File: src/rtl/calendar_ctrl.sv
// -----------------------------------------------------------------------------
// calendar_ctrl
// Day/month calendar sequencer and RUN/SET mode controller for the century
// clock. Advances day/month on each midnight tick, requests a year rollover
// on Dec 31, and lets the user edit day, month and year via two buttons.
//
// Build option: define GREGORIAN_FULL_EN for the full Gregorian leap rule
// (%4, %100, %400). Without it, leap = (year[1:0] == 0).
//
// Ports:
//   clk        in   system clock
//   rst_n      in   asynchronous active-low reset
//   tick_day   in   one-cycle midnight carry from the hour counter
//   btn_mode   in   debounced level; rising edge advances the mode
//   btn_inc    in   debounced level; rising edge increments selected field
//   year       in   current year from the year counter (YEAR_W bits)
//   day        out  day of month, 1..31
//   month      out  month, 1..12
//   mode       out  0=RUN, 1=SET_DAY, 2=SET_MONTH, 3=SET_YEAR
//   count_year out  one-cycle year rollover request
//   set_year   out  one-cycle user year increment request
// -----------------------------------------------------------------------------
module calendar_ctrl #(
  parameter int YEAR_W     = 16,
  parameter int INIT_DAY   = 1,
  parameter int INIT_MONTH = 1
) (
  input  logic              clk,
  input  logic              rst_n,
  input  logic              tick_day,
  input  logic              btn_mode,
  input  logic              btn_inc,
  input  logic [YEAR_W-1:0] year,
  output logic [4:0]        day,
  output logic [3:0]        month,
  output logic [1:0]        mode,
  output logic              count_year,
  output logic              set_year
);

  typedef enum logic [1:0] {
    MODE_RUN       = 2'd0,
    MODE_SET_DAY   = 2'd1,
    MODE_SET_MONTH = 2'd2,
    MODE_SET_YEAR  = 2'd3
  } mode_t;

  mode_t      r_mode;
  mode_t      w_mode_next;
  logic [4:0] r_day;
  logic [3:0] r_month;
  logic       r_count_year;
  logic       r_set_year;
  logic       r_btn_mode_q;
  logic       r_btn_inc_q;

  logic [4:0] w_day_next;
  logic [3:0] w_month_next;
  logic       w_count_year_next;
  logic       w_set_year_next;
  logic       w_day_upd;
  logic       w_mode_rise;
  logic       w_inc_rise;
  logic       w_inc_take;
  logic       w_leap;
  logic [4:0] w_dim;

  assign w_mode_rise = btn_mode & ~r_btn_mode_q;
  assign w_inc_rise  = btn_inc & ~r_btn_inc_q;
  // A mode step in the same cycle swallows the increment.
  assign w_inc_take  = w_inc_rise & ~w_mode_rise;

`ifdef GREGORIAN_FULL_EN
  assign w_leap = (year[1:0] == 2'b00) &&
                  (((year % YEAR_W'(100)) != '0) || ((year % YEAR_W'(400)) == '0));
`else
  // Upper year bits are irrelevant to the simplified rule.
  logic w_unused_year;
  assign w_unused_year = ^year[YEAR_W-1:2];
  assign w_leap = (year[1:0] == 2'b00);
`endif

  always_comb begin
    case (r_month)
      4'd2:                      w_dim = w_leap ? 5'd29 : 5'd28;
      4'd4, 4'd6, 4'd9, 4'd11:   w_dim = 5'd30;
      default:                   w_dim = 5'd31;
    endcase
  end

  // FSM state register
  always_ff @(posedge clk or negedge rst_n) begin
    if (!rst_n) r_mode <= MODE_RUN;
    else        r_mode <= w_mode_next;
  end

  // FSM next-state logic: one step around the ring per mode_rise
  always_comb begin
    w_mode_next = r_mode;
    if (w_mode_rise) begin
      case (r_mode)
        MODE_RUN:       w_mode_next = MODE_SET_DAY;
        MODE_SET_DAY:   w_mode_next = MODE_SET_MONTH;
        MODE_SET_MONTH: w_mode_next = MODE_SET_YEAR;
        default:        w_mode_next = MODE_RUN;
      endcase
    end
  end

  // FSM output logic: next values of the calendar and the pulse outputs
  always_comb begin
    w_day_next        = r_day;
    w_month_next      = r_month;
    w_count_year_next = 1'b0;
    w_set_year_next   = 1'b0;
    w_day_upd         = 1'b0;
    case (r_mode)
      MODE_RUN: begin
        if (tick_day) begin
          w_day_upd = 1'b1;
          if (r_day < w_dim) begin
            w_day_next = r_day + 5'd1;
          end else begin
            w_day_next = 5'd1;
            if (r_month < 4'd12) begin
              w_month_next = r_month + 4'd1;
            end else begin
              w_month_next      = 4'd1;
              w_count_year_next = 1'b1;
            end
          end
        end
      end
      MODE_SET_DAY: begin
        if (w_inc_take) begin
          w_day_upd  = 1'b1;
          w_day_next = (r_day >= w_dim) ? 5'd1 : r_day + 5'd1;
        end
      end
      MODE_SET_MONTH: begin
        if (w_inc_take) w_month_next = (r_month >= 4'd12) ? 4'd1 : r_month + 4'd1;
      end
      default: begin
        if (w_inc_take) w_set_year_next = 1'b1;
      end
    endcase
    // Pull an out-of-range day back after a month or year change; this uses
    // the current month/year, so it lands one cycle after that change.
    if (!w_day_upd && (r_day > w_dim)) w_day_next = w_dim;
  end

  always_ff @(posedge clk or negedge rst_n) begin
    if (!rst_n) begin
      r_day        <= 5'(INIT_DAY);
      r_month      <= 4'(INIT_MONTH);
      r_count_year <= 1'b0;
      r_set_year   <= 1'b0;
      r_btn_mode_q <= 1'b0;
      r_btn_inc_q  <= 1'b0;
    end else begin
      r_day        <= w_day_next;
      r_month      <= w_month_next;
      r_count_year <= w_count_year_next;
      r_set_year   <= w_set_year_next;
      r_btn_mode_q <= btn_mode;
      r_btn_inc_q  <= btn_inc;
    end
  end

  assign day        = r_day;
  assign month      = r_month;
  assign mode       = r_mode;
  assign count_year = r_count_year;
  assign set_year   = r_set_year;

endmodule

File: config.mk
export PLATFORM = ihp-sg13g2
export DESIGN_NAME = calendar_ctrl
export DESIGN_NICKNAME = d
export VERILOG_FILES = /design/src/rtl/calendar_ctrl.sv
export SDC_FILE = /design/constraint.sdc
export NUM_CORES = 1
export LEC_CHECK = 0
export BUFFER_PORTS_ARGS = -buffer_cell sg13g2_buf_2
export CAP_MARGIN = 0
export CELL_PAD_IN_SITES_DETAIL_PLACEMENT = 1
export CELL_PAD_IN_SITES_GLOBAL_PLACEMENT = 2
export CORE_UTILIZATION = 34
export DETAILED_ROUTE_END_ITERATION = 12
export PLACE_DENSITY = 0.82
export SLEW_MARGIN = 30
export SYNTH_ARGS = -nofsm -noshare
export SYNTH_HDL_FRONTEND = slang
export SYNTH_SLANG_ARGS = --single-unit
File: constraint.sdc
create_clock -name clk -period 2.2 [get_ports clk]
set_input_delay 0.55 -clock clk [delete_from_list [all_inputs] [get_ports clk]]
set_output_delay 0.55 -clock clk [all_outputs]
set_load 0.05 [all_outputs]
File: ihp-sg13g2_excerpts/config.mk
# From ihp-sg13g2/config.mk (excerpt)
# A value set with ?= is a default, which the design's own settings replace.
export DONT_USE_CELLS += \
sg13g2_lgcp_1 \
sg13g2_sighold \
sg13g2_slgcp_1 \
sg13g2_dfrbp_2
export IO_PLACER_V ?= Metal2
export IO_PLACER_H ?= Metal3
export MIN_ROUTING_LAYER    ?= Metal2
export MAX_ROUTING_LAYER    ?= Metal5
File: ihp-sg13g2_excerpts/tech.lef
# From ihp-sg13g2/lef/sg13g2_tech.lef (excerpt)
LAYER Metal2
  TYPE ROUTING ;
  DIRECTION VERTICAL ;
  PITCH 0.48 ;
  WIDTH 0.20 ;
END Metal2
LAYER Metal3
  TYPE ROUTING ;
  DIRECTION HORIZONTAL ;
  PITCH 0.42 ;
  WIDTH 0.20 ;
END Metal3
LAYER Metal4
  TYPE ROUTING ;
  DIRECTION VERTICAL ;
  PITCH 0.48 ;
  WIDTH 0.20 ;
END Metal4
LAYER Metal5
  TYPE ROUTING ;
  DIRECTION HORIZONTAL ;
  PITCH 0.42 ;
  WIDTH 0.20 ;
END Metal5
# From ihp-sg13g2/lef/sg13g2_stdcell.lef (excerpt)
SITE CoreSite
  CLASS CORE ;
  SIZE 0.48 BY 3.78 ;
END CoreSite
File: ihp-sg13g2_excerpts/setRC.tcl
# From ihp-sg13g2/setRC.tcl (excerpt)
# kohm/um and pF/um, for estimates until the routed wires are extracted.
set_layer_rc -layer Metal2 -resistance 2.53519E-03 -capacitance 1.69121E-04
set_layer_rc -layer Metal3 -resistance 1.54329E-03 -capacitance 1.82832E-04
set_layer_rc -layer Metal4 -resistance 6.31424E-04 -capacitance 1.66454E-04
set_layer_rc -layer Metal5 -resistance 6.84051E-04 -capacitance 8.57431E-05
set_wire_rc -signal -resistance 2.07259E-03 -capacitance 1.73072E-04
set_wire_rc -clock -resistance 2.48603E-03 -capacitance 1.44812E-04
File: ihp-sg13g2_excerpts/cells.lib
/* Parts of the Liberty data used for synthesis and timing (excerpt, values as in the source). It
   holds, for a selection of cell families, the type with the most total area after synthesis (run
   1). Some cells of the worst setup path after layout (run 1) are included. Some of that path's
   arcs have their delay table, with only the index points near the path's slews and loads. Where
   several tables fit an arc's edges, the slowest sets its delay; tables that set no delay on this
   path are left out. Other cells, attributes and tables are omitted. */
/* ihp-sg13g2/lib/sg13g2_stdcell_typ_1p20V_25C.lib */
library (sg13g2_stdcell_typ_1p20V_25C) {
  delay_model : table_lookup;
  capacitive_load_unit (1,pf);
  leakage_power_unit : "1pW";
  time_unit : "1ns";
  voltage_unit : "1V";
  input_threshold_pct_fall : 50;
  input_threshold_pct_rise : 50;
  nom_temperature : 25;
  nom_voltage : 1.2;
  output_threshold_pct_fall : 50;
  output_threshold_pct_rise : 50;
  slew_lower_threshold_pct_fall : 20;
  slew_lower_threshold_pct_rise : 20;
  slew_upper_threshold_pct_fall : 80;
  slew_upper_threshold_pct_rise : 80;
  operating_conditions (sg13g2_stdcell_typ_1p20V_25C) {
    process : 1;
    temperature : 25;
    voltage : 1.2;
  }
  lu_table_template (TIMING_DELAY_7x7ds1) {
    variable_1 : input_net_transition;
    variable_2 : total_output_net_capacitance;
  }
  cell (sg13g2_a21o_1) {
    area : 12.7008;
    pin (X) {
      direction : "output";
      function : "((A1*A2)+B1)";
      timing () {
        related_pin : "A2";
        timing_sense : positive_unate;
        timing_type : combinational;
        when : "!B1";
        cell_rise (TIMING_DELAY_7x7ds1) {
          index_1 ("0.0966, 0.174");
          index_2 ("0.001, 0.0234");
          values ( \
            "0.117911, 0.188922", \
            "0.142171, 0.214277" \
          );
        }
      }
    }
    pin (A1) {
      direction : "input";
      capacitance : 0.00271758;
    }
    pin (A2) {
      direction : "input";
      capacitance : 0.00280734;
    }
    pin (B1) {
      direction : "input";
      capacitance : 0.00263163;
    }
  }
  cell (sg13g2_a21oi_1) {
    area : 9.072;
    cell_leakage_power : 114.477;
    pin (Y) {
      direction : "output";
      function : "!((A1*A2)+B1)";
    }
    pin (A1) {
      direction : "input";
      capacitance : 0.00301392;
    }
    pin (A2) {
      direction : "input";
      capacitance : 0.00304949;
    }
    pin (B1) {
      direction : "input";
      capacitance : 0.00287829;
    }
  }
  cell (sg13g2_a21oi_2) {
    area : 14.5152;
    pin (Y) {
      direction : "output";
      function : "!((A1*A2)+B1)";
      timing () {
        related_pin : "A1";
        timing_sense : negative_unate;
        timing_type : combinational;
        cell_rise (TIMING_DELAY_7x7ds1) {
          index_1 ("0.0966, 0.174, 0.3294");
          index_2 ("0.001, 0.0468");
          values ( \
            "0.0672979, 0.210893", \
            "0.0802396, 0.238021", \
            "0.0951889, 0.285704" \
          );
        }
      }
    }
    pin (A1) {
      direction : "input";
      capacitance : 0.00581304;
    }
    pin (A2) {
      direction : "input";
      capacitance : 0.00608028;
    }
    pin (B1) {
      direction : "input";
      capacitance : 0.00564011;
    }
  }
  cell (sg13g2_buf_16) {
    area : 45.36;
    cell_leakage_power : 1385.39;
    pin (X) {
      direction : "output";
      function : "A";
    }
    pin (A) {
      direction : "input";
      capacitance : 0.0170499;
    }
  }
  cell (sg13g2_buf_2) {
    area : 9.072;
    pin (X) {
      direction : "output";
      function : "A";
      timing () {
        related_pin : "A";
        timing_sense : positive_unate;
        timing_type : combinational;
        cell_fall (TIMING_DELAY_7x7ds1) {
          index_1 ("0.0186, 0.0966");
          index_2 ("0.001, 0.0468");
          values ( \
            "0.0610477, 0.122568", \
            "0.0973287, 0.160149" \
          );
        }
      }
    }
    pin (A) {
      direction : "input";
      capacitance : 0.00261926;
    }
  }
  cell (sg13g2_dfrbpq_1) {
    area : 48.9888;
    cell_leakage_power : 510.516;
    pin (Q) {
      direction : "output";
      function : "IQ";
    }
    pin (CLK) {
      direction : "input";
      capacitance : 0.00276968;
    }
    pin (D) {
      direction : "input";
      capacitance : 0.00141962;
    }
    pin (RESET_B) {
      direction : "input";
      capacitance : 0.00508666;
    }
    ff (IQ,IQN) {
      clear : "RESET_B'";
      clocked_on : "CLK";
      next_state : "D";
    }
  }
  cell (sg13g2_mux2_1) {
    area : 18.144;
    pin (X) {
      direction : "output";
      function : "(!S*A0)+(S*A1)";
      timing () {
        related_pin : "S";
        timing_sense : negative_unate;
        timing_type : combinational;
        when : "(A0 * !A1)";
        cell_fall (TIMING_DELAY_7x7ds1) {
          index_1 ("0.0186, 0.0966, 0.174");
          index_2 ("0.001, 0.0234");
          values ( \
            "0.138607, 0.204684", \
            "0.171992, 0.237997", \
            "0.193266, 0.259153" \
          );
        }
      }
    }
    pin (A0) {
      direction : "input";
      capacitance : 0.00278055;
    }
    pin (A1) {
      direction : "input";
      capacitance : 0.00288461;
    }
    pin (S) {
      direction : "input";
      capacitance : 0.00505031;
    }
  }
  cell (sg13g2_nand2b_2) {
    area : 14.5152;
    pin (Y) {
      direction : "output";
      function : "!(!A_N*B)";
      timing () {
        related_pin : "A_N";
        timing_sense : positive_unate;
        timing_type : combinational;
        cell_rise (TIMING_DELAY_7x7ds1) {
          index_1 ("0.0186, 0.0966, 0.174");
          index_2 ("0.001, 0.0468, 0.078");
          values ( \
            "0.0679004, 0.13623, 0.179769", \
            "0.107314, 0.176272, 0.219833", \
            "0.133942, 0.204032, 0.247426" \
          );
        }
      }
    }
    pin (A_N) {
      direction : "input";
      capacitance : 0.00219968;
    }
    pin (B) {
      direction : "input";
      capacitance : 0.00561566;
    }
  }
  cell (sg13g2_nand3_1) {
    area : 9.072;
    pin (Y) {
      direction : "output";
      function : "!(A*B*C)";
      timing () {
        related_pin : "B";
        timing_sense : negative_unate;
        timing_type : combinational;
        cell_fall (TIMING_DELAY_7x7ds1) {
          index_1 ("0.0186, 0.0966");
          index_2 ("0.001, 0.0234, 0.039");
          values ( \
            "0.0533148, 0.188643, 0.281644", \
            "0.0793009, 0.223065, 0.316535" \
          );
        }
      }
    }
    pin (A) {
      direction : "input";
      capacitance : 0.00287977;
    }
    pin (B) {
      direction : "input";
      capacitance : 0.00300949;
    }
    pin (C) {
      direction : "input";
      capacitance : 0.00297917;
    }
  }
  cell (sg13g2_o21ai_1) {
    area : 9.072;
    pin (Y) {
      direction : "output";
      function : "!((A1+A2)*B1)";
      timing () {
        related_pin : "A1";
        timing_sense : negative_unate;
        timing_type : combinational;
        cell_rise (TIMING_DELAY_7x7ds1) {
          index_1 ("0.0186, 0.0966");
          index_2 ("0.001, 0.0234, 0.039");
          values ( \
            "0.0668415, 0.223627, 0.330984", \
            "0.0953483, 0.256032, 0.363672" \
          );
        }
      }
    }
    pin (A1) {
      direction : "input";
      capacitance : 0.00337155;
    }
    pin (A2) {
      direction : "input";
      capacitance : 0.0033406;
    }
    pin (B1) {
      direction : "input";
      capacitance : 0.00320963;
    }
  }
}
Yosys cells after proc, flatten, opt, wreduce, memory -nomap -nowiden
Index checks and enable logic that the tools add are counted.
{"block": "totals", "reg_bits": 15, "in_bits": 21, "output_inout_bits": 13, "word_cells": 65}
{"block": "op_classes", "addsub": 2, "n_lt_le_gt_ge": 5, "n_eq_ne": 12, "muxes": 23, "bitwise": 6, "reduce_logical": 10}
{"cell": "5-bit two-way mux", "count": 5}
{"cell": "4-bit two-way mux", "count": 5}
{"cell": "5-bit one-hot mux with 2 select lines", "count": 1}
{"cell": "4-bit by 3-bit equality test with 1-bit output, second input constant", "count": 2}
{"cell": "4-bit equality test, second input constant", "count": 2}
{"cell": "1-bit two-way mux", "count": 8}
{"cell": "4-bit one-hot mux with 2 select lines", "count": 1}
{"cell": "2-bit != test, second input constant", "count": 3}
{"cell": "3-bit != test, second input constant", "count": 2}
{"cell": "2-bit one-hot mux with 3 select lines", "count": 1}
{"cell": "5-bit by 1-bit adder with 5-bit output, second input constant", "count": 1}
{"cell": "5-bit greater-or-equal comparator", "count": 1}
{"cell": "5-bit greater-than comparator", "count": 1}
{"cell": "5-bit < comparator", "count": 1}
{"cell": "4-bit by 1-bit adder with 4-bit output, second input constant", "count": 1}
{"cell": "4-bit by 2-bit equality test with 1-bit output, second input constant", "count": 1}
{"cell": "4-bit greater-or-equal comparator, second input constant", "count": 1}
{"cell": "2-bit zero test", "count": 2}
{"cell": "4-bit < comparator, second input constant", "count": 1}
{"cell": "2-bit one-hot mux with 2 select lines", "count": 1}
{"cell": "4-bit AND reduction", "count": 1}
{"cell": "4-bit OR reduction", "count": 1}
{"cell": "1-bit AND", "count": 3}
{"cell": "1-bit NOT", "count": 3}
{"cell": "9 further kinds", "count": 9}

Depth between registers and ports, before layout
Gate-level depths: netlist (run 1).
{"block": "depth", "word_depth": 10, "ltp_mapped": 7, "ltp_nobuf": 6}

Least setup slack after synthesis (run 1)
Ideal clock, no wire load.
{"block": "synth_timing", "path_type": "input -> register", "start": "input year[0]", "end": "register r_month[0], in the netlist month[0]", "setup_ps": 122, "arrival_time_ps": 1303, "required_time_ps": 2078, "slack_ps": 775, "path_stages": 6, "path_buffers": 0, "path_cell_list": "o21ai_1 -> a21o_1 -> nand3_1 -> a21oi_2 -> nand2b_2 -> mux2_1"}
{"block": "synth_between", "elab_chain_cells": 6}
{"element": "start, declared", "line": "33", "text": "input logic [YEAR_W-1:0] year,"}
{"element": "2-bit zero test", "line": "80", "text": "assign w_leap = (year[1:0] == 2'b00);"}
{"element": "1-bit two-way mux", "line": "85", "text": "4'd2: w_dim = w_leap ? 5'd29 : 5'd28;"}
{"element": "2-bit one-hot mux with 2 select lines", "line": "84", "text": "case (r_month)"}
{"element": "5-bit < comparator", "line": "121", "text": "if (r_day < w_dim) begin"}
{"element": "2-bit != test (no line)"}
{"element": "4-bit AND reduction (no line)"}
{"element": "end signal, assigned", "line": "155", "text": "r_month <= 4'(INIT_MONTH);"}
{"element": "end signal, assigned", "line": "162", "text": "r_month <= w_month_next;"}
{"element": "end, declared", "line": "51", "text": "logic [3:0] r_month;"}
Every way passes these cells.
A chain may end at the register's enable or synchronous reset.

Worst setup path in the final report (run 1)
Same ends and word-level chain as after synthesis.

The excerpt's cells in the synthesized netlist (run 1)
{"cell_type": "dfrbpq_1", "count": 15, "area_um2": 734.8}
{"cell_type": "a21oi_1", "count": 10, "area_um2": 90.7}
{"cell_type": "buf_16", "count": 2, "area_um2": 90.7}
{"cell_type": "o21ai_1", "count": 9, "area_um2": 81.6}
{"cell_type": "nand3_1", "count": 7, "area_um2": 63.5}
{"cell_type": "a21o_1", "count": 3, "area_um2": 38.1}
{"cell_type": "mux2_1", "count": 2, "area_um2": 36.3}
{"cell_type": "a21oi_2", "count": 2, "area_um2": 29.0}
{"cell_type": "nand2b_2", "count": 1, "area_um2": 14.5}
{"cell_type": "other types (18)", "count": 57, "area_um2": 531.4}
{"cell_type": "all cells", "count": 108, "area_um2": 1710.8}

Worst setup path after layout (run 1), arc by arc
Loads are pin plus wire capacitance. Wire resistance can move a delay away from a plain table lookup.
{"block": "layout_launch", "path_type": "input -> register", "port_arrival_ns": 0.5500}
{"cell_type": "buf_2", "arc": "A->X", "edges": "fall->fall", "wire_delay_in_ns": 0.0001, "input_transition_ns": 0.0001, "load_pF": 0.0079, "arc_delay_ns": 0.0617}
{"cell_type": "o21ai_1", "arc": "A1->Y", "edges": "fall->rise", "wire_delay_in_ns": 0.0000, "input_transition_ns": 0.0245, "load_pF": 0.0088, "arc_delay_ns": 0.1239}
{"cell_type": "a21o_1", "arc": "A2->X", "edges": "rise->rise", "wire_delay_in_ns": 0.0001, "input_transition_ns": 0.1185, "load_pF": 0.0095, "arc_delay_ns": 0.1517}
{"cell_type": "nand3_1", "arc": "B->Y", "edges": "rise->fall", "wire_delay_in_ns": 0.0001, "input_transition_ns": 0.0525, "load_pF": 0.0217, "arc_delay_ns": 0.1931}
{"cell_type": "a21oi_2", "arc": "A1->Y", "edges": "fall->rise", "wire_delay_in_ns": 0.0004, "input_transition_ns": 0.2000, "load_pF": 0.0178, "arc_delay_ns": 0.1426}
{"cell_type": "nand2b_2", "arc": "A_N->Y", "edges": "rise->rise", "wire_delay_in_ns": 0.0002, "input_transition_ns": 0.1048, "load_pF": 0.0152, "arc_delay_ns": 0.1315}
{"cell_type": "mux2_1", "arc": "S->X", "edges": "rise->fall", "wire_delay_in_ns": 0.0001, "input_transition_ns": 0.0492, "load_pF": 0.0022, "arc_delay_ns": 0.1552}
{"block": "layout_path_end", "arrival_time_ns": 1.5107, "required_time_ns": 2.2635, "slack_ns": 0.7528}

==> results by group, run 1 <==
STA
  • Unrepaired setup endpoints after global routing: false
  • Setup-violating endpoint count in the final report: 0
  • Final Max Tran Viols: 0
  • Setup Skew: 0.00127 ns
  • F_max: 691 MHz
  • Final hold vios: 0
  • Period minus WS final: 1.45 ns
  • Number of max-fanout violations in the final report: 0
  • Least-Margin Pin Slew: 0.225 ns
  • Relative slew slack: 0.910
  • Final total negative setup slack: 0 ns
  • Final clock period utilization by the worst path: 0.658

Setup path
  • Critical path launch point: year[0]
  • Kind of cell with the highest combined delay on the critical path: compound AO/OA/AOI/OAI gates
  • Critical path, cell by cell: buf_2 > o21ai_1 > a21o_1 > nand3_1 > a21oi_2 > nand2b_2 > mux2_1
  • Worst path bufs/invs: 1
  • Arrival time at the worst endpoint: 1.51 ns
  • Reg-to-reg critical path startpoint: month[0]
  • Type of origin of the critical path: input pin
  • Maximum fanout along the worst path: 4
  • R2r setup slk: 0.94 ns
  • Terminus of the critical flop-to-flop path: month[0]
  • Delay contributed by the slowest stage of the critical path: 0.19 ns
  • Reg2Reg Depth: 7
  • Critical Path End Type: flop
  • Req. time, crit path: 2.26 ns
  • Critical setup path kind: input pin to flop
  • Setup crit end: month[0]
  • CP Depth: 7
  • Worst path slowest cell: sg13g2_nand3_1

Floorplan
  • X dimension of the die: 106 µm
  • TAP cells: 0
  • Area enclosed by the die boundary: 0.0112 mm²
  • Num rows: 18
  • Die extent in y: 106 µm
  • Area inside the core boundary: 0.00480 mm²
  • Starting Density: 0.356
  • Number of top-level pins: 34

Power
  • Static leakage power: 177 nW
  • Power density relative to cell area: 725 mW/mm²
  • Worst supply voltage drop on vdd: 3180 µV
  • Power, Total: 1.36 mW

Final layout
  • Final design instance area without fill: 0.00188 mm²
  • # nets final: 156
  • Final core area utilization: 0.391
  • Leading cell type in the layout, fill and taps excluded: sg13g2_buf_2
  • Fraction of final layout cells with drive strength greater than 1: 0.224
  • Area grow syn2layout: 9.65%
  • Number of inserted filler cells in the final layout: 353
  • Antenna cells: 0
  • Most frequent cells in the layout: sg13g2_buf_2 (19), sg13g2_dfrbpq_1 (15), sg13g2_a21oi_1 (10), sg13g2_inv_1 (9), sg13g2_o21ai_1 (9)
  • Multi-input combinational cell area: 818 µm²
  • Sequential Area: 735 µm²

Synth
  • Count of synthesis-stage warnings from yosys: 1
  • Combined area of all synthesized cells: 0.00171 mm²
  • Sequential share of the synthesized area: 0.430
  • Synth unique cells: 27
  • Mean cell area of the mapped netlist: 15.8 µm²
  • Number of synthesized register bits: 15
  • Post-Syn Nets: 129
  • Count of mapped cells out of synthesis: 108

GRT
  • Total gr overflow: 0
  • Vias in the first global route: 919
  • Total GRT Usage: 0.0448
  • Pin count of the biggest net entering global routing: 9
  • Antenna violations before repair: 0
  • First-pass GRT wire length: 5320 µm

Clock tree
  • Count of instances resized after the clock tree is built: 0
  • Max H-tree Level: 2
  • TritonCTS clock tree: built
  • Number of buffers created by CTS: 5
  • Cts-stage hold buffer count: 0
  • Clock sink count: 15
  • Buffer levels on the longest clock path: 2
  • Clk slew on worst S/H paths: 0.03 ns
  • Number of buffers inserted by post-CTS setup repair: 0
  • Clock insertion delay at the later pin of the skew report: 0.18 ns
  • CTS root buf: sg13g2_buf_4

Drt
  • Wirelength per Cell: 23.6 µm
  • WL Metal2: 1710 µm
  • Total number of vias: 815
  • First drt pass iteration count: 4
  • Total wire length: 3160 µm
  • Count of antenna-violating nets left after detailed routing: 0
  • Violation count after the first detailed-routing iteration: 21
  • Final routed DRC violation total: 0
  • Metal4 wire length: 39 µm
  • WL Metal3: 1410 µm
  • Ratio of routed vias to standard cells: 6.08

Min path
  • Worst hold path type: flop to flop

Status
  • Run status: finished, final reports clean

Placed design
  • Post-DP HPWL: 2560 µm
  • Gpl congestion: 0.509
  • Standard cell area after detailed placement: 0.00180 mm²
  • IO buf count: 19

Run
  • Number of max-capacitance violations reported: 0
-- synth_stat cells, drive strengths merged --
| cell | count | area (µm²) |
|---|---|---|
| nor2 | 7 | 54.4 |
| a21oi | 12 | 120 |
| or2 | 2 | 18.1 |
| and3 | 2 | 25.4 |
| nor4 | 2 | 21.8 |
| nor2b | 3 | 34.5 |
| nand3b | 1 | 12.7 |
| nand2b | 7 | 68.9 |
| nand3 | 7 | 63.5 |
| and2 | 3 | 27.2 |
| xnor2 | 2 | 29.0 |
| a22oi | 5 | 54.2 |
| mux2 | 2 | 36.3 |
| a221oi | 1 | 14.5 |
| dfrbpq | 15 | 735 |
| nand2 | 8 | 58.1 |
| o21ai | 9 | 81.6 |
| nor3 | 5 | 45.4 |
| and4 | 1 | 14.5 |
| inv | 8 | 43.5 |
| a21o | 3 | 38.1 |
| buf | 3 | 114 |
-- worst min-delay path, cell delays in order, from the launching register on --
cell and delay [ns]:
sg13g2_dfrbpq_1 0.19, sg13g2_inv_1 0.04, sg13g2_a22oi_1 0.05
-- where the power goes --
group	switching, mW	internal (mW)
registers	0.0817	0.507
clock network	0.0596	0.0843
logic	0.410	0.217
-- cell families after synthesis --
kind of cell,share of synthesized area
xor+xnor,0.0170
mux,0.0212
buf+inv,0.0923
compound gates,0.180
flops,0.430
simple gates,0.260
-- how the worst min path moves through the flow --
stage | from | to | depth (start not counted)
after global placement | day[4] | day[4] | 2
after global routing | day[4] | day[4] | 2
after floorplan | r_btn_inc_q | set_year | 2
after detailed placement | day[4] | day[4] | 2
final | day[4] | day[4] | 2
after CTS | day[4] | day[4] | 2
-- flip-flops by register name, summed over array words and instances (netlist names) --
name          flops
day               5
month             4
count_year        1
mode              2
r_btn_mode_q      1
set_year          1
r_btn_inc_q       1
-- per-layer routing --
| metal | GRT usage | vias up | part of all wire |
|---|---|---|---|
| Metal2 | 0.116 | 364 | 0.54 |
| Metal5 | 0 | - | 0 |
| Metal1 | - | 447 | - |
| Metal4 | 0 | 0 | 0.012 |
| Metal3 | 0.0689 | 4 | 0.45 |
-- stage by stage --
| step | hold WS (ns) | cells | setup slack [ns] |
|---|---|---|---|
| 2_1_floorplan | 0.317 | 108 | 0.775 |
| 3_3_place_gp | 0.300 | 128 | 0.575 |
| 3_5_place_dp | 0.300 | 128 | 0.560 |
| 4_1_cts | 0.324 | 134 | 0.756 |
| 5_1_grt | 0.349 | 134 | 0.709 |
| 6_report | 0.311 | 134 | 0.753 |
-- final cells by class --
class / count / area share
multi-input combinational: 82 / 0.436
sequential: 15 / 0.392
timing repair buffer: 23 / 0.107
clock buffer: 5 / 0.0387
inverter: 8 / 0.0232
clock inverter: 1 / 0.00290
Note: power is estimated with default switching activity, not from simulation.
==> run 2: changes to the inputs <==
--- a/config.mk
+++ b/config.mk
@@ -9,9 +9,9 @@
 export CAP_MARGIN = 0
 export CELL_PAD_IN_SITES_DETAIL_PLACEMENT = 1
 export CELL_PAD_IN_SITES_GLOBAL_PLACEMENT = 2
-export CORE_UTILIZATION = 34
+export CORE_UTILIZATION = 29
 export DETAILED_ROUTE_END_ITERATION = 12
-export PLACE_DENSITY = 0.82
+export PLACE_DENSITY = 0.74
 export SLEW_MARGIN = 30
 export SYNTH_ARGS = -nofsm -noshare
 export SYNTH_HDL_FRONTEND = slang
==> constraint.sdc (replaced) <==
create_clock -name clk -period 1.3 [get_ports clk]
set_input_delay 0.325 -clock clk [delete_from_list [all_inputs] [get_ports clk]]
set_output_delay 0.325 -clock clk [all_outputs]
set_load 0.05 [all_outputs]
==> run 2 against run 1 <==
  * Register-to-register slack worse by 0.83 ns
  * Wire length up 8.5%
  * Largest power group unchanged
  * Sequential share of layout area down 1.2 points
  * Clock skew up 0.0028 ns
  * Setup slack worse by 0.64 ns
  * Highest routed layer unchanged
  * Via count up 4.8%
  * Sequential power up 68%
  * Flip-flop and latch count unchanged
  * Hold slack worse by 0.076 ns
  * Cell count up 6.0%
==> results by group, run 2 (synthesis results as in run 1) <==
Drt
  • Ratio of routed vias to standard cells: 6.01 (was 6.08)
  • Total wire length: 3430 µm (was 3160 µm)
  • Final routed DRC violation total: 0 (unchanged)
  • Wirelength per Cell: 24.1 µm (was 23.6 µm)
  • Violation count after the first detailed-routing iteration: 34 (was 21)
  • Total number of vias: 854 (was 815)
  • Count of antenna-violating nets left after detailed routing: 0 (unchanged)
  • First drt pass iteration count: 4 (unchanged)

Clock tree
  • Cts-stage hold buffer count: 0 (unchanged)
  • Number of buffers created by CTS: 5 (unchanged)
  • Buffer levels on the longest clock path: 2 (unchanged)
  • Clock sink count: 15 (unchanged)
  • Clk slew on worst S/H paths: 0.04 ns (was 0.03 ns)
  • Clock insertion delay at the later pin of the skew report: 0.18 ns (about the same)
  • TritonCTS clock tree: built (unchanged)
  • Count of instances resized after the clock tree is built: 0 (unchanged)
  • Number of buffers inserted by post-CTS setup repair: 0 (unchanged)
  • CTS root buf: sg13g2_buf_4 (unchanged)
  • Max H-tree Level: 2 (unchanged)

Floorplan
  • TAP cells: 0 (unchanged)
  • X dimension of the die: 112 µm (was 106 µm)
  • Starting Density: 0.312 (was 0.356)
  • Num rows: 19 (was 18)
  • Area inside the core boundary: 0.00548 mm² (was 0.00480 mm²)
  • Area enclosed by the die boundary: 0.0125 mm² (was 0.0112 mm²)
  • Die extent in y: 112 µm (was 106 µm)
  • Number of top-level pins: 34 (unchanged)

Setup path
  • Type of origin of the critical path: flop (was input pin)
  • Req. time, crit path: 1.36 ns (was 2.26 ns)
  • Critical setup path kind: flop to flop (was input pin to flop)
  • Maximum fanout along the worst path: 7 (was 4)
  • Arrival time at the worst endpoint: 1.25 ns (was 1.51 ns)
  • Critical Path End Type: flop (unchanged)

STA
  • Final Max Tran Viols: 0 (unchanged)
  • Final total negative setup slack: 0 ns (unchanged)
  • Relative slew slack: 0.934 (was 0.910)
  • Number of max-fanout violations in the final report: 0 (unchanged)
  • Setup Skew: 0.00407 ns (was 0.00127 ns)
  • Final hold vios: 0 (unchanged)
  • F_max: 841 MHz
  • Unrepaired setup endpoints after global routing: false (unchanged)
  • Least-Margin Pin Slew: 0.166 ns (was 0.225 ns)
  • Setup-violating endpoint count in the final report: 0 (unchanged)
  • Period minus WS final: 1.19 ns
  • Final clock period utilization by the worst path: 0.915

Power
  • Power density relative to cell area: 1230 mW/mm² (was 725 mW/mm²)
  • Static leakage power: 213 nW (was 177 nW)
  • Worst supply voltage drop on vdd: 12400 µV (was 3180 µV)
  • Power, Total: 2.38 mW (was 1.36 mW)

Final layout
  • Area grow syn2layout: 13.1% (was 9.65%)
  • Number of inserted filler cells in the final layout: 421 (was 353)
  • Most frequent cells in the layout: sg13g2_buf_2 (20), sg13g2_dfrbpq_1 (15), sg13g2_buf_1 (11), sg13g2_a21oi_1 (10) (was sg13g2_buf_2 (19), sg13g2_dfrbpq_1 (15), sg13g2_a21oi_1 (10), sg13g2_inv_1 (9), sg13g2_o21ai_1 (9))
  • Flip-flop count of the largest register, all copies and words added: 5 (unchanged)
  • Antenna cells: 0 (unchanged)
  • # nets final: 164 (was 156)
  • Final core area utilization: 0.353 (was 0.391)
  • Fraction of final layout cells with drive strength greater than 1: 0.218 (was 0.224)
  • Leading cell type in the layout, fill and taps excluded: sg13g2_buf_2 (unchanged)

Min path
  • Worst hold path type: input pin to flop (was flop to flop)

Placed design
  • Post-DP HPWL: 2730 µm (was 2560 µm)
  • Gpl congestion: 0.466 (was 0.509)
  • IO buf count: 19 (unchanged)

GRT
  • Pin count of the biggest net entering global routing: 9 (unchanged)
  • First-pass GRT wire length: 5720 µm (was 5320 µm)
  • Antenna violations before repair: 0 (unchanged)
  • Vias in the first global route: 949 (was 919)
  • Total gr overflow: 0 (unchanged)
  • Total GRT Usage: 0.0419 (was 0.0448)

Run
  • Number of max-capacitance violations reported: 0 (unchanged)

Status
  • Run status: finished, final reports clean (unchanged)
-- run 2: layout make-up --
cell class | instances | area (µm²) | share of cell area
clock buffer | 5 | 72.6 | 0.0375
clock inverter | 1 | 5.44 | 0.00281
inverter | 8 | 43.5 | 0.0225
multi-input combinational | 82 | 818 | 0.423
sequential | 15 | 735 | 0.380
timing repair buffer | 31 | 261 | 0.135
-- run 2: path summary, 6_finish.rpt --
check                          from            to  slack, ns  depth (start not counted)
min                         btn_inc   r_btn_inc_q       0.23                          1
min reg2reg                  day[4]        day[4]       0.32                          2
min in group asynchronous     rst_n        day[2]       0.41                          1
max                        month[0]      month[0]       0.11                          6
max reg2reg                month[0]      month[0]       0.11                          6
max in group asynchronous     rst_n  r_btn_mode_q       0.68                          2
-- run 2: metrics by stage --
stage	cells	hold slack (ns)	worst slack [ns]	cell area, µm²
final	142	0.234	0.111	1940
after global routing	142	0.221	0.0000904	1940
after CTS	142	0.229	0.122	1940
after detailed placement	136	0.301	0.00161	1860
after global placement	136	0.298	0.0125	1860
after floorplan	108	0.317	0.0198	1710
-- run 2: per-layer routing --
layer	track usage	wire length (µm)	vias to the layer above
Metal1	-	-	460
Metal2	0.106	1920	388
Metal3	0.0661	1480	6
Metal4	0	23	0
Metal5	0	0	-
-- run 2: worst max-delay path, cell delays in order (launching register included) --
cell,delay [ns]
sg13g2_dfrbpq_1,0.23
sg13g2_nor2b_2,0.19
sg13g2_a21oi_1,0.10
sg13g2_nor2_2,0.15
sg13g2_a21oi_2,0.11
sg13g2_nand2b_2,0.15
sg13g2_mux2_1,0.15
-- run 2: power by group --
part,switching (mW),internal [mW]
Clock,0.112,0.143
Sequential,0.132,0.857
Combinational,0.736,0.394
Total,0.981,1.39
==> run 3: changes to the inputs <==
--- a/config.mk
+++ b/config.mk
@@ -5,13 +5,14 @@
 export SDC_FILE = /design/constraint.sdc
 export NUM_CORES = 1
 export LEC_CHECK = 0
+export ABC_AREA = 1
 export BUFFER_PORTS_ARGS = -buffer_cell sg13g2_buf_2
 export CAP_MARGIN = 0
 export CELL_PAD_IN_SITES_DETAIL_PLACEMENT = 1
 export CELL_PAD_IN_SITES_GLOBAL_PLACEMENT = 2
-export CORE_UTILIZATION = 29
+export CORE_UTILIZATION = 27
 export DETAILED_ROUTE_END_ITERATION = 12
-export PLACE_DENSITY = 0.74
+export PLACE_DENSITY = 0.73
 export SLEW_MARGIN = 30
 export SYNTH_ARGS = -nofsm -noshare
 export SYNTH_HDL_FRONTEND = slang
==> run 3 against run 2 <==
  * Die area grew 0.24%
  * Register-to-register slack better by 0.03 ns
  * Sequential share of layout area rose by 0.94 points
  * Non-clock buffer count fell by 6
  * Via count shrank 5.0%
  * Utilization fell by 0.60 points
  * Final area is 1.7% lower
  * Wire length fell by 6.4%
  * Hold slack got worse by 0.0047 ns
  * Sequential power shrank 3.8%
  * Largest power group unchanged
  * Highest routed layer unchanged
==> results by group, run 3 <==
Synth
  • Commonest cells in the netlist: sg13g2_nand2_1 (21), sg13g2_dfrbpq_1 (15), sg13g2_nor2_1 (14) (was sg13g2_dfrbpq_1 (15), sg13g2_a21oi_1 (10), sg13g2_o21ai_1 (9))
  • Primary flip-flop cell chosen by synthesis mapping: sg13g2_dfrbpq_1 (unchanged)
  • Number of synthesized register bits: 15 (unchanged)
  • Combined area of all synthesized cells: 0.00160 mm² (was 0.00171 mm²)
  • Post-Syn Nets: 135 (was 129)
  • Top cell type by total area after synthesis: sg13g2_dfrbpq_1 (unchanged)
  • Synth area leaders: sg13g2_dfrbpq_1 (46%), sg13g2_nand2_1 (9.5%), sg13g2_nor2_1 (6.4%) (was sg13g2_dfrbpq_1 (43%), sg13g2_a21oi_1 (5.3%), sg13g2_buf_16 (5.3%))
  • Sequential share of the synthesized area: 0.460 (was 0.430)
  • Synth unique cells: 19 (was 27)
  • Share of the synthesized area in the top cell type: 0.460 (was 0.430)
  • Count of synthesis-stage warnings from yosys: 1 (unchanged)
  • Count of mapped cells out of synthesis: 114 (was 108)
  • Dominant cell by count in the synthesized netlist: sg13g2_nand2_1 (was sg13g2_dfrbpq_1)
  • Mean cell area of the mapped netlist: 14.0 µm² (was 15.8 µm²)

Drt
  • Total wire length: 3210 µm (was 3430 µm)
  • Violation count after the first detailed-routing iteration: 43 (was 34)
  • Metal4 wire length: 58 µm (was 23 µm)
  • Final routed DRC violation total: 0 (unchanged)
  • Count of antenna-violating nets left after detailed routing: 0 (unchanged)
  • WL Metal2: 1780 µm (was 1920 µm)
  • First drt pass iteration count: 4 (unchanged)
  • Wirelength per Cell: 22.1 µm (was 24.1 µm)
  • WL Metal3: 1370 µm (was 1480 µm)
  • Ratio of routed vias to standard cells: 5.59 (was 6.01)
  • Total number of vias: 811 (was 854)

STA
  • Unrepaired setup endpoints after global routing: false (unchanged)
  • Final Max Tran Viols: 0 (unchanged)
  • Number of max-fanout violations in the final report: 0 (unchanged)
  • Least-Margin Pin Slew: 0.138 ns (was 0.166 ns)
  • Final hold slack: 0.230 ns (was 0.234 ns)
  • Setup slack after layout: 0.143 ns (was 0.111 ns)
  • Final clock period utilization by the worst path: 0.890 (was 0.915)
  • Setup Skew: 0.00302 ns (was 0.00407 ns)
  • Period minus WS final: 1.16 ns (was 1.19 ns)
  • Setup-violating endpoint count in the final report: 0 (unchanged)
  • Final hold vios: 0 (unchanged)
  • Final total negative setup slack: 0 ns (unchanged)
  • Relative slew slack: 0.945 (was 0.934)
  • F_max: 864 MHz (was 841 MHz)

Floorplan
  • Number of top-level pins: 34 (unchanged)
  • Num rows: 19 (unchanged)
  • Starting Density: 0.292 (was 0.312)
  • Area enclosed by the die boundary: 0.0125 mm² (about the same)
  • Die extent in y: 112 µm (about the same)
  • TAP cells: 0 (unchanged)
  • X dimension of the die: 112 µm (about the same)
  • Area inside the core boundary: 0.00548 mm² (unchanged)

Final layout
  • Area grow syn2layout: 19.1% (was 13.1%)
  • Leading cell type in the layout, fill and taps excluded: sg13g2_buf_2 (unchanged)
  • Antenna cells: 0 (unchanged)
  • Multi-input combinational cell area: 778 µm² (was 818 µm²)
  • Fraction of final layout cells with drive strength greater than 1: 0.345 (was 0.218)
  • Flip-flop count of the largest register, all copies and words added: 5 (unchanged)
  • # nets final: 167 (was 164)
  • Final core area utilization: 0.347 (was 0.353)
  • Number of inserted filler cells in the final layout: 419 (was 421)
  • Sequential Area: 740 µm² (was 735 µm²)
  • Most frequent cells in the layout: sg13g2_buf_2 (22), sg13g2_nand2_1 (21), sg13g2_nor2_1 (14), sg13g2_inv_1 (12), sg13g2_dfrbpq_1 (12) (was sg13g2_buf_2 (20), sg13g2_dfrbpq_1 (15), sg13g2_buf_1 (11), sg13g2_a21oi_1 (10))

Setup path
  • Setup crit end: day[0] (was month[0])
  • Critical setup path kind: flop to flop (unchanged)
  • R2r setup slk: 0.14 ns (was 0.11 ns)
  • Req. time, crit path: 1.36 ns (about the same)
  • Critical Path End Type: flop (unchanged)
  • Reg2Reg Depth: 9 (was 6)
  • Type of origin of the critical path: flop (unchanged)
  • Terminus of the critical flop-to-flop path: day[0] (was month[0])
  • Reg-to-reg critical path startpoint: month[1] (was month[0])
  • Critical path launch point: month[1] (was month[0])
  • Arrival time at the worst endpoint: 1.22 ns (was 1.25 ns)
  • Maximum fanout along the worst path: 4 (was 7)

GRT
  • Total GRT Usage: 0.0389 (was 0.0419)
  • Total gr overflow: 0 (unchanged)
  • First-pass GRT wire length: 5190 µm (was 5720 µm)
  • Pin count of the biggest net entering global routing: 9 (unchanged)
  • Antenna violations before repair: 0 (unchanged)
  • Vias in the first global route: 874 (was 949)

Min path
  • Worst hold path type: input pin to flop (unchanged)

Placed design
  • Post-DP HPWL: 2510 µm (was 2730 µm)
  • IO buf count: 19 (unchanged)
  • Gpl congestion: 0.475 (was 0.466)
  • Setup Slack @ Placement: 0.0781 ns (was 0.00161 ns)

Power
  • Static leakage power: 216 nW (was 213 nW)
  • Worst supply voltage drop on vdd: 8910 µV (was 12400 µV)
  • Power, Total: 2.39 mW (was 2.38 mW)
  • Power density relative to cell area: 1250 mW/mm² (was 1230 mW/mm²)

Clock tree
  • Max H-tree Level: 2 (unchanged)
  • Buffer levels on the longest clock path: 2 (unchanged)
  • CTS root buf: sg13g2_buf_4 (unchanged)
  • Clock insertion delay at the later pin of the skew report: 0.19 ns (was 0.18 ns)
  • TritonCTS clock tree: built (unchanged)
  • Clk slew on worst S/H paths: 0.04 ns (about the same)
  • Number of buffers created by CTS: 5 (unchanged)
  • Clock sink count: 15 (unchanged)

Run
  • Number of max-capacitance violations reported: 0 (unchanged)

Status
  • Run status: finished, final reports clean (unchanged)
==> run 3: changes by cell type in the layout (fill, tap and decap cells not counted), sizes merged, moves of 4 or more <==
| cell | previous run | this run |
|---|---|---|
| nand2b | 7 | 2 |
| a21oi | 12 | 7 |
| nor2 | 7 | 19 |
| nand2 | 8 | 29 |
| a22oi | 5 | 1 |
| inv | 9 | 15 |
| buf | 36 | 30 |
==> run 3: what timing repair did <==
| action | in CTS | in global routing |
|---|---|---|
| gates resized for setup | 0 | 3 |
| setup buffers | 0 | 3 |
| setup endpoints to repair | 0 | 7 |
| hold buffers | 0 | 0 |
==> run 3: layout make-up <==
type                       instances  share of cell area
clock buffer                       5              0.0381
clock inverter                     1             0.00286
inverter                          14              0.0448
sequential                        15               0.389
timing repair buffer              25               0.116
multi-input combinational         85               0.409
==> run 3: through the flow <==
stage,cells,instance area (µm²)
after global routing,145,1900
after global placement,136,1800
final,145,1900
after CTS,142,1870
after floorplan,114,1600
after detailed placement,136,1800
==> run 3: cells by family (layout without fill, tap and decap cells) <==
family	after synthesis	in the layout	synth area share
AND/OR/NAND/NOR	65	65	0.355
XOR/XNOR	4	4	0.0363
buffers and inverters	14	45	0.0533
AO/OA/AOI/OAI	16	16	0.0953
flip-flops	15	15	0.460
==> run 3: report_power, final <==
| group | internal, mW | switching (mW) |
|---|---|---|
| Clock | 0.143 | 0.114 |
| Sequential | 0.837 | 0.115 |
| Combinational | 0.394 | 0.785 |
==> run 3: worst max-delay path, cell delays in order (launching register included) <==
cell and delay [ns]:
sg13g2_dfrbpq_1 0.20, sg13g2_inv_2 0.06, sg13g2_nor2_2 0.09, sg13g2_nand3_1 0.12, sg13g2_buf_1 0.09, sg13g2_nand3_1 0.04
sg13g2_nand3_1 0.15, sg13g2_a21oi_2 0.15, sg13g2_nor2_1 0.06, sg13g2_nor2_1 0.07
==> run 3: how the worst min path moves through the flow <==
stage                     start           to  slack (ns)  cells past startpoint
finish                  btn_inc  r_btn_inc_q        0.23                      1
global route            btn_inc  r_btn_inc_q        0.22                      1
CTS                     btn_inc  r_btn_inc_q        0.23                      1
detailed placement     month[1]     month[1]        0.31                      2
global placement        mode[0]      mode[0]        0.31                      1
floorplan           r_btn_inc_q     set_year        0.31                      2
==> run 3: metal layers <==
metal | vias to the layer above | share of wire | global-route usage
Metal1 | 439 | - | -
Metal2 | 364 | 0.56 | 0.104
Metal3 | 8 | 0.43 | 0.0574
Metal4 | 0 | 0.018 | 0
Metal5 | - | 0 | 0
